$ cat src/rtl/viterbi_decoder_top.sv
// -----------------------------------------------------------------------------
// viterbi_decoder_top
//   Streaming log-domain HMM Viterbi decoder. After start, one initialisation
//   cycle seeds the path metrics from logC and the first observation. Each
//   accepted observation then costs one max-sum recursion step, which also
//   records the surviving predecessor per state. A termination cycle picks the
//   best final state, and a backtrack walks the survivor memory one step per
//   cycle to fill the decoded path.
//
// Ports
//   clk        in   clock, all state on the rising edge
//   rst_n      in   asynchronous reset, active-high despite the name
//   start      in   begin decode (accepted in IDLE/DONE only); obs_in holds obs 0
//   length     in   sequence length T, sampled on start (0 is treated as 1)
//   obs_in     in   observation symbol
//   obs_valid  in   obs_in valid (consumed only in RECURSE)
//   logA       in   I*I signed W-bit entries, entry i*I+j = log P(j | i)
//   logC       in   I signed W-bit entries, initial log-probabilities
//   logB       in   I*K signed W-bit entries, entry i*K+k = log P(k | i)
//   path       out  N entries of $clog2(I) bits, entry t = state at step t
//   done       out  decode finished, path stable
//   valid_out  out  one-cycle pulse in the first DONE cycle
// -----------------------------------------------------------------------------
module viterbi_decoder_top #(
   parameter int N = 8,
   parameter int I = 3,
   parameter int K = 3,
   parameter int W = 20
) (
   input  logic                       clk,
   input  logic                       rst_n,
   input  logic                       start,
   input  logic [$clog2(N)-1:0]       length,
   input  logic [$clog2(K)-1:0]       obs_in,
   input  logic                       obs_valid,
   input  logic [I*I*W-1:0]           logA,
   input  logic [I*W-1:0]             logC,
   input  logic [I*K*W-1:0]           logB,
   output logic [N*$clog2(I)-1:0]     path,
   output logic                       done,
   output logic                       valid_out
);

   localparam int TW = $clog2(N);
   localparam int SW = $clog2(K);
   localparam int PW = $clog2(I);
   localparam int XW = W + 2;

   // Saturation bounds of the W-bit signed range, expressed at XW bits.
   localparam logic signed [XW-1:0] MAX_X = {3'b000, {(W-1){1'b1}}};
   localparam logic signed [XW-1:0] MIN_X = {3'b111, {(W-1){1'b0}}};

   typedef enum logic [2:0] {
      IDLE    = 3'd0,
      INIT    = 3'd1,
      RECURSE = 3'd2,
      TERM    = 3'd3,
      BACK    = 3'd4,
      DONE    = 3'd5
   } state_t;

   state_t                 state, state_d;
   logic [TW-1:0]          t;
   logic [TW-1:0]          back_idx;
   logic [TW-1:0]          t_len_q;
   logic [TW-1:0]          t_len_in;
   logic [SW-1:0]          obs0_q;
   logic signed [W-1:0]    delta_q [I];
   logic [PW-1:0]          psi_q   [N][I];
   logic [PW-1:0]          path_q  [N];
   logic                   done_q;
   logic                   valid_q;

   // Unpacked views of the flat probability tables.
   logic signed [W-1:0]    a_m [I][I];
   logic signed [W-1:0]    b_m [I][K];
   logic signed [W-1:0]    c_v [I];

   // Per-state results of one recursion step and of the initial step.
   logic signed [W-1:0]    rec_d  [I];
   logic signed [W-1:0]    init_d [I];
   logic [PW-1:0]          win_i  [I];

   logic signed [W-1:0]    term_v;
   logic [PW-1:0]          term_arg;

   function automatic logic signed [XW-1:0] ext(input logic signed [W-1:0] v);
      return {{2{v[W-1]}}, v};
   endfunction

   function automatic logic signed [W-1:0] sat_w(input logic signed [XW-1:0] v);
      if (v > MAX_X) begin
         return MAX_X[W-1:0];
      end else if (v < MIN_X) begin
         return MIN_X[W-1:0];
      end
      return v[W-1:0];
   endfunction

   assign t_len_in = (length == '0) ? TW'(1) : length;

   generate
      for (genvar gi = 0; gi < I; gi++) begin : g_tab
         assign c_v[gi] = logC[gi*W +: W];
         for (genvar gj = 0; gj < I; gj++) begin : g_a
            assign a_m[gi][gj] = logA[(gi*I+gj)*W +: W];
         end
         for (genvar gk = 0; gk < K; gk++) begin : g_b
            assign b_m[gi][gk] = logB[(gi*K+gk)*W +: W];
         end
      end

      // Add-compare-select per destination state j. The compare runs on the
      // unsaturated XW-bit sums so saturation can never create a false tie;
      // only the final metric is saturated back to W bits.
      for (genvar gj = 0; gj < I; gj++) begin : g_acs
         logic signed [XW-1:0] cand [I];
         logic signed [XW-1:0] bx;
         logic [PW-1:0]        bi;

         for (genvar gi = 0; gi < I; gi++) begin : g_cand
            assign cand[gi] = ext(delta_q[gi]) + ext(a_m[gi][gj]);
         end

         always_comb begin
            bx = cand[0];
            bi = '0;
            for (int i = 1; i < I; i++) begin
               // Strict compare keeps the lowest index on ties.
               if (cand[i] > bx) begin
                  bx = cand[i];
                  bi = PW'(i);
               end
            end
         end

         assign rec_d[gj]  = sat_w(bx + ext(b_m[gj][obs_in]));
         assign win_i[gj]  = bi;
         assign init_d[gj] = sat_w(ext(c_v[gj]) + ext(b_m[gj][obs0_q]));
      end

      for (genvar gi = 0; gi < N; gi++) begin : g_path
         assign path[gi*PW +: PW] = path_q[gi];
      end
   endgenerate

   // Best final state for the termination step, lowest index on ties.
   always_comb begin
      term_v   = delta_q[0];
      term_arg = '0;
      for (int j = 1; j < I; j++) begin
         if (delta_q[j] > term_v) begin
            term_v   = delta_q[j];
            term_arg = PW'(j);
         end
      end
   end

   always_comb begin
      state_d = state;
      case (state)
         IDLE, DONE: if (start) state_d = INIT;
         INIT:       state_d = (t_len_q > TW'(1)) ? RECURSE : TERM;
         RECURSE:    if (obs_valid && (t == t_len_q - TW'(1))) state_d = TERM;
         TERM:       state_d = (t_len_q > TW'(1)) ? BACK : DONE;
         BACK:       if (back_idx == TW'(1)) state_d = DONE;
         default:    state_d = IDLE;
      endcase
   end

   always_ff @(posedge clk or posedge rst_n) begin
      if (rst_n) begin
         state <= IDLE;
      end else begin
         state <= state_d;
      end
   end

   always_ff @(posedge clk or posedge rst_n) begin
      if (rst_n) begin
         t        <= '0;
         back_idx <= '0;
         t_len_q  <= TW'(1);
         obs0_q   <= '0;
         done_q   <= 1'b0;
         valid_q  <= 1'b0;
         for (int j = 0; j < I; j++) begin
            delta_q[j] <= '0;
         end
         for (int s = 0; s < N; s++) begin
            path_q[s] <= '0;
            for (int j = 0; j < I; j++) begin
               psi_q[s][j] <= '0;
            end
         end
      end else begin
         // done follows the state register so it rises with the DONE entry.
         done_q  <= (state_d == DONE);
         valid_q <= (state_d == DONE) && (state != DONE);
         case (state)
            IDLE, DONE: begin
               if (start) begin
                  t_len_q  <= t_len_in;
                  obs0_q   <= obs_in;
                  t        <= '0;
                  back_idx <= '0;
                  // Clear so entries beyond T read as 0 after a shorter decode.
                  for (int s = 0; s < N; s++) begin
                     path_q[s] <= '0;
                  end
               end
            end
            INIT: begin
               for (int j = 0; j < I; j++) begin
                  delta_q[j] <= init_d[j];
               end
               t <= TW'(1);
            end
            RECURSE: begin
               if (obs_valid) begin
                  for (int j = 0; j < I; j++) begin
                     delta_q[j]  <= rec_d[j];
                     psi_q[t][j] <= win_i[j];
                  end
                  t <= t + TW'(1);
               end
            end
            TERM: begin
               path_q[t_len_q - TW'(1)] <= term_arg;
               back_idx                 <= t_len_q - TW'(1);
            end
            BACK: begin
               path_q[back_idx - TW'(1)] <= psi_q[back_idx][path_q[back_idx]];
               back_idx                  <= back_idx - TW'(1);
            end
            default: ;
         endcase
      end
   end

   assign done      = done_q;
   assign valid_out = valid_q;

endmodule

$ cat config.mk
export PLATFORM = ihp-sg13g2
export DESIGN_NAME = viterbi_decoder_top
export DESIGN_NICKNAME = d
export VERILOG_FILES = /design/src/rtl/viterbi_decoder_top.sv
export SDC_FILE = /design/constraint.sdc
export NUM_CORES = 2
export LEC_CHECK = 0
export BUFFER_PORTS_ARGS = -buffer_cell sg13g2_buf_2
export CORE_MARGIN = 20
export CORE_UTILIZATION = 50
export DETAILED_ROUTE_END_ITERATION = 8
export PLACE_DENSITY = 0.69
export SLEW_MARGIN = 20
export SYNTH_ARGS = -nofsm -noshare
export SYNTH_HDL_FRONTEND = slang
export SYNTH_SLANG_ARGS = --single-unit
export TNS_END_PERCENT = 50
$ cat constraint.sdc
create_clock -name clk -period 7.8 [get_ports clk]
set_input_delay 0.78 -clock clk [delete_from_list [all_inputs] [get_ports clk]]
set_output_delay 0.78 -clock clk [all_outputs]
set_load 0.05 [all_outputs]
### Yosys cells after proc, flatten, opt, wreduce, memory -nomap -nowiden

Cells that the tools add are included.

* $lt $le $gt $ge: 31
* mux-type cells: 102
* bitwise operators: 7
* equal/unequal tests: 11
* reductions and logical operators: 16
* add/sub/neg operators: 18

Operators with widths (number)
* 2-to-1 mux 20 bit: 31
* adder 20 x 20 -> 21 bit: 12
* binary-select mux 20 bit (select 2 bit): 6
* bitwise mux 48 bit: 3
* 2-to-1 mux 22 bit: 6
* one-hot mux 60 bit (2 select lines): 1
* adder 22 x 20 -> 22 bit: 3
* greater-than comparator 21 x 22 -> 1 bit: 3
* greater-than comparator 22 x 20 -> 1 bit, second input constant: 3
* less-than comparator 22 x 20 -> 1 bit, second input constant: 3
* greater-than comparator 21 x 20 -> 1 bit, second input constant: 3
* greater-than comparator 21 bit: 3
* less-than comparator 21 x 20 -> 1 bit, second input constant: 3
* 2-to-1 mux 60 bit: 1
* demux 6 bit (select 3 bit): 3
* one-hot mux 16 bit (3 select lines): 1
* greater-than comparator 20 bit: 2
* bitwise mux 16 bit: 2
* 2-to-1 mux 2 bit: 11
* binary-select mux 6 bit (select 3 bit): 1
* 2-to-1 mux 1 bit: 18
* 2-to-1 mux 3 bit: 6
* 2-to-1 mux 6 bit: 3
* one-hot mux 3 bit (3 select lines): 2
* 27 further kinds: 55

* bits of input ports: 429
* output and inout port bits: 18
* flip-flop bits (word level): 140
* logic and storage cells: 227

### Longest topological paths before layout

* depth in word-level cells: 12
* mapped depth: 47
* mapped depth without buffers: 32

### Least setup slack after synthesis

Ideal clock, no wire load.

* kind: input port to flip-flop
* start point: input port logA[60]
* end point: register delta_q[40] in the netlist's numbering
* required time: 7680 ps
* arrival: 5760 ps
* buffers on the path: 13
* slack: 1920 ps
* cell stages on the path: 44
* cells stage by stage: buf_8 -> a22oi_1 -> nor2_2 -> a221oi_1 -> buf_8 -> nand4_1 -> buf_4 -> a221oi_1 -> or3_1 -> buf_8 -> xnor2_1 -> inv_4 -> a221oi_1 -> nand3_1 -> a221oi_1 -> buf_4 -> o21ai_1 -> buf_4 -> [8 not listed] -> mux2_2 -> buf_8 -> a221oi_1 -> nor4_1 -> or3_1 -> buf_8 -> a221oi_1 -> a221oi_1 -> a21oi_2 -> o21ai_1 -> buf_4 -> o21ai_1 -> o21ai_1 -> a221oi_1 -> buf_8 -> buf_16 -> o21ai_1 -> nor2b_2

* cells in the longest elaborated chain, start to end: 12

RTL lines
* start: declaration: RTL line 36 `input logic [I*I*W-1:0] logA,`
* adder 20 x 20 -> 21 bit (*): RTL line 122 `assign cand[gi] = ext(delta_q[gi]) + ext(a_m[gi][gj]);`
* greater-than comparator 21 bit: RTL line 130 `if (cand[i] > bx) begin`
* 2-to-1 mux 22 bit (*): RTL line 130
* greater-than comparator 21 x 22 -> 1 bit: RTL line 130
* 2-to-1 mux 22 bit (*): RTL line 130
* adder 22 x 20 -> 22 bit (*): RTL line 137 `assign rec_d[gj] = sat_w(bx + ext(b_m[gj][obs_in]));`
* less-than comparator 22 x 20 -> 1 bit: RTL line 94 `end else if (v < MIN_X) begin`
* 2-to-1 mux 1 bit: RTL line 94
* 2-to-1 mux 1 bit: RTL line 92 `if (v > MAX_X) begin`
* 2-to-1 mux 20 bit (*): RTL line 97 `return v[W-1:0];`
* 2-to-1 mux 60 bit (*): RTL line 220 `if (obs_valid) begin`
* one-hot mux 60 bit (2 select lines) (*): RTL line 200 `case (state)`
* end signal: indexed assignment: RTL line 215 `delta_q[j] <= init_d[j];`
* end signal: indexed assignment: RTL line 222 `delta_q[j] <= rec_d[j];`
* end: declaration: RTL line 68 `logic signed [W-1:0] delta_q [I];`

Every way passes the cells marked *; elsewhere a longest branch is shown, timed or not. The select of a mux whose other input is x is not followed.
A chain may end at the register's enable or synchronous reset.

### Final worst setup path

* start point: input port logA[60]
* end point: register delta_q[47] in the netlist's numbering

Same word-level chain as after synthesis.

==> summary.md <==
| Metric | Value |
|---|---|
| Critical path type | in -> reg |
| Syn Inst Count | 5682 |
| IO Pins | 447 |
| RePlAce Congestion | 0.689 |
| Crit-path max FO | 8 |
| Busiest grt layer | Metal2 |
| Post-Place Cells | 5686 |
| DR iter-0 viols | 3770 |
| DPL Wire Length | 173000 µm |
| Fin Setup TNS | 0 ns |
| Worst min-delay path category | reg -> reg |
| WP data required | 7.96 ns |
| Total GRT Usage | 16.0% |
| Final Critical Period | 7.36 ns |
| Tcrit/Tclk final | 94.3% |
| Max incr delay on CP | 0.39 ns |
| N_taps | 0 |
| Global routing usage on Metal3 | 28.1% |
| Crit. End Element | flop |
| Via/cell ratio | 7.15 |
| Cell area after synthesis | 63100 µm² |
| Vias in the first global route | 38200 |
| Root Driver | buf_16 |
| Cts hold-fix bufs | 0 |
| Top-area cell type share of the netlist area | 10.9% |
| Area Growth Syn to Fin | 2.69% |
| Largest area contributor in the netlist | dfrbpq_1 |
| First-pass GRT wire length | 285000 µm |
| Average size of a mapped cell | 11.1 µm² |
| TritonCTS clock tree | done |
| Startpoint Class | input port |
| CTS max path bufs | 3 |
| Max stage delay cell, worst path | nand4_1 |
| Initial antenna violation count | 0 |
| Die area | 156000 µm² |
| Syn nets | 6111 |
| GR Util Metal4 | 2.06% |
| CTS Buf Count | 49 |
| Final-report setup violation count | 0 |
| Chip Width | 395 µm |
| Post-Place Cell Area | 62500 µm² |
| Max cap viols | 0 |
| CP bufs+invs | 8 |
| Fin cells | 5754 |
| RSZ-0062 raised after global routing | false |
| Area contributors post-synth | dfrbpq_1 (11%), xnor2_1 (11%), o21ai_1 (8.2%) |
| Die Y | 395 µm |
| Most common cell type on the critical path | a221oi_1 |
| Reg clk slew, reported paths | 0.02 ns |
| Final Instance Area | 64800 µm² |
| Starting density of the core | 50.6% |
| Remaining global-route overflow | 0 |
| Routed Antenna Nets | 0 |
| Final hold violations | 0 |
| Sink Count | 140 |
| Synth Flop Type | dfrbpq_1 |
| Fill cell count | 7765 |
| Core box area | 125000 µm² |
| Max-fanout violation count | 1 |
| Synth warn | 1 |
| Slew at the pin closest to its max-slew limit | 0.670 ns |
| Drt drc | 0 |
| Fmax | 0.136 GHz |
| Worst slew margin | 73.3% |
| Final antenna diode count | 0 |
| Flops & latches, synth | 140 |
| Routed len/inst | 34.8 µm |
| Final WL | 200000 µm |
| Layout Nets | 6173 |
| Skew final | 0.0178 ns |
| Slew Limit Fails | 0 |
| Largest net degree at the start of global routing | 17 |
| Seq/Total Area, Yosys | 10.9% |
| Outcome | finished, violations left |
| GR Util Metal2 | 34.5% |
| IO buf count | 446 |
| Row count | 93 |
| Vias | 41100 |
| Family with the most delay on the worst path | compound AO/OA/AOI/OAI gates |
| DR pass1 iterations | 5 |
| Clock latency on the worst-skew pair | 0.30 ns |
| CP arrival | 7.52 ns |
| Failing checks | fanout limit |
| Synth cell types | 44 |
| Ratio of cells with drive above 1 in the final layout | 9.94% |
| H-tree Lvls | 5 |
| Hold slack | 0.282 ns |
[cell usage after synthesis, types with 4 or more instances]
cell	instances
buf_1	556
dfrbpq_1	140
mux2_2	5
buf_16	5
nand3b_1	37
or2_1	128
or4_1	22
nor2_2	9
buf_8	39
a21o_1	127
inv_1	239
a21oi_1	449
o21ai_1	573
nand2_1	567
and4_1	20
mux4_1	18
nor4_2	11
nor3_1	112
nand2b_1	105
and3_2	6
nor4_1	71
and2_1	162
xnor2_1	465
xor2_1	169
nor2b_1	97
nor3_2	4
buf_4	65
and3_1	32
a21oi_2	17
nand3_1	185
nand4_1	64
a22oi_1	210
mux2_1	192
or3_1	30
a221oi_1	157
nor2_1	461
buf_2	123
[worst register-to-register path: cells and delay by family, from the launching register on]
family	cells	stage delay (ns)
DFF	1	0.26
xor gates and xnor gates	1	0.26
AOI/OAI and AO/OA	17	3.27
muxes	1	0.18
and+or+nand+nor	11	1.86
buffers and inverters	8	1.31
[area by class of cell]
cell class	instances	area, µm²	share of cell area, %
flip-flops and latches	140	6860	10.6
repair buffers	799	6650	10.3
inverters	241	1320	2.04
multi-input cells	4513	47700	73.6
clock buffers	49	2220	3.43
clock inverters	12	65.3	0.101
[metrics by stage]
step                      setup WS, ns  utilization [%]
after CTS                        0.476             51.9
final                            0.441             52.0
after global placement           0.452             50.1
after global routing           0.00538             52.0
after detailed placement         0.236             50.1
after floorplan                   1.92                -
[final timing paths]
kind                                          from                       to  slack, ns  cells after the start
setup reg to reg           delta_q[21]$_DFFE_PP0P_  delta_q[47]$_DFFE_PP0P_       0.52                     38
min in group asynchronous                    rst_n       state[2]$_DFF_PP0_       0.79                      2
max in group asynchronous                    rst_n    psi_q[22]$_DFFE_PP0P_       5.54                      8
hold / removal               psi_q[28]$_DFFE_PP0P_    psi_q[28]$_DFFE_PP0P_       0.28                      2
setup / recovery                          logA[60]  delta_q[47]$_DFFE_PP0P_       0.44                     38
hold reg to reg              psi_q[28]$_DFFE_PP0P_    psi_q[28]$_DFFE_PP0P_       0.28                      2
[layout by cell type (no fill, tap or decap), types with 2 or more instances in the layout]
master | netlist | routed
and3_1 | 32 | 32
nor3_1 | 112 | 112
buf_4 | 65 | 3
and4_1 | 20 | 20
nor2b_1 | 97 | 97
xnor2_1 | 465 | 465
nand4_1 | 64 | 64
or2_1 | 128 | 128
nor3_2 | 4 | 4
mux4_1 | 18 | 18
inv_1 | 239 | 251
buf_1 | 556 | 338
nand2_2 | 3 | 3
or4_1 | 22 | 22
xor2_1 | 169 | 169
or3_1 | 30 | 30
a21oi_1 | 449 | 449
a221oi_1 | 157 | 157
nor4_1 | 71 | 71
a21o_1 | 127 | 127
and2_1 | 162 | 162
nor2b_2 | 2 | 2
o21ai_1 | 573 | 573
nand3b_1 | 37 | 37
nor4_2 | 11 | 11
and3_2 | 6 | 6
nand3_1 | 185 | 185
buf_16 | 5 | 49
nand2_1 | 567 | 567
nor2_2 | 9 | 9
nor2_1 | 461 | 461
a22oi_1 | 210 | 210
buf_2 | 123 | 458
dfrbpq_1 | 140 | 140
nand2b_1 | 105 | 105
a21oi_2 | 17 | 17
mux2_2 | 5 | 5
mux2_1 | 192 | 192
[what timing repair did]
item | 4_1_cts | 5_1_grt
gates resized for setup | 0 | 0
setup buffers | 0 | 7
endpoints found under the setup margin | 0 | 32
[cell families after synthesis]
group	count (synthesis)	share of synthesized area [%]
simple gates	2130	29.3
xor+xnor	634	14.6
flops	140	10.9
mux	215	6.76
compound gates	1534	24.9
buf+inv	1029	13.6
[registers in the layout, indices dropped and copies added, names as in the netlist]
register,count
back_idx,3
obs0_q,2
path,16
state,3
psi_q,48
done,1
t,3
t_len_q,3
valid_out,1
delta_q,60
[routing by layer]
| layer | part of all wire [%] | wire, µm |
|---|---|---|
| Metal2 | 41 | 82100 |
| Metal3 | 48 | 96900 |
| Metal4 | 10 | 20400 |
| Metal5 | 0.46 | 915 |
Power is left out: the tool's default activity adds up to more than one toggle a clock period on the data nets, which glitch-free logic cannot reach.
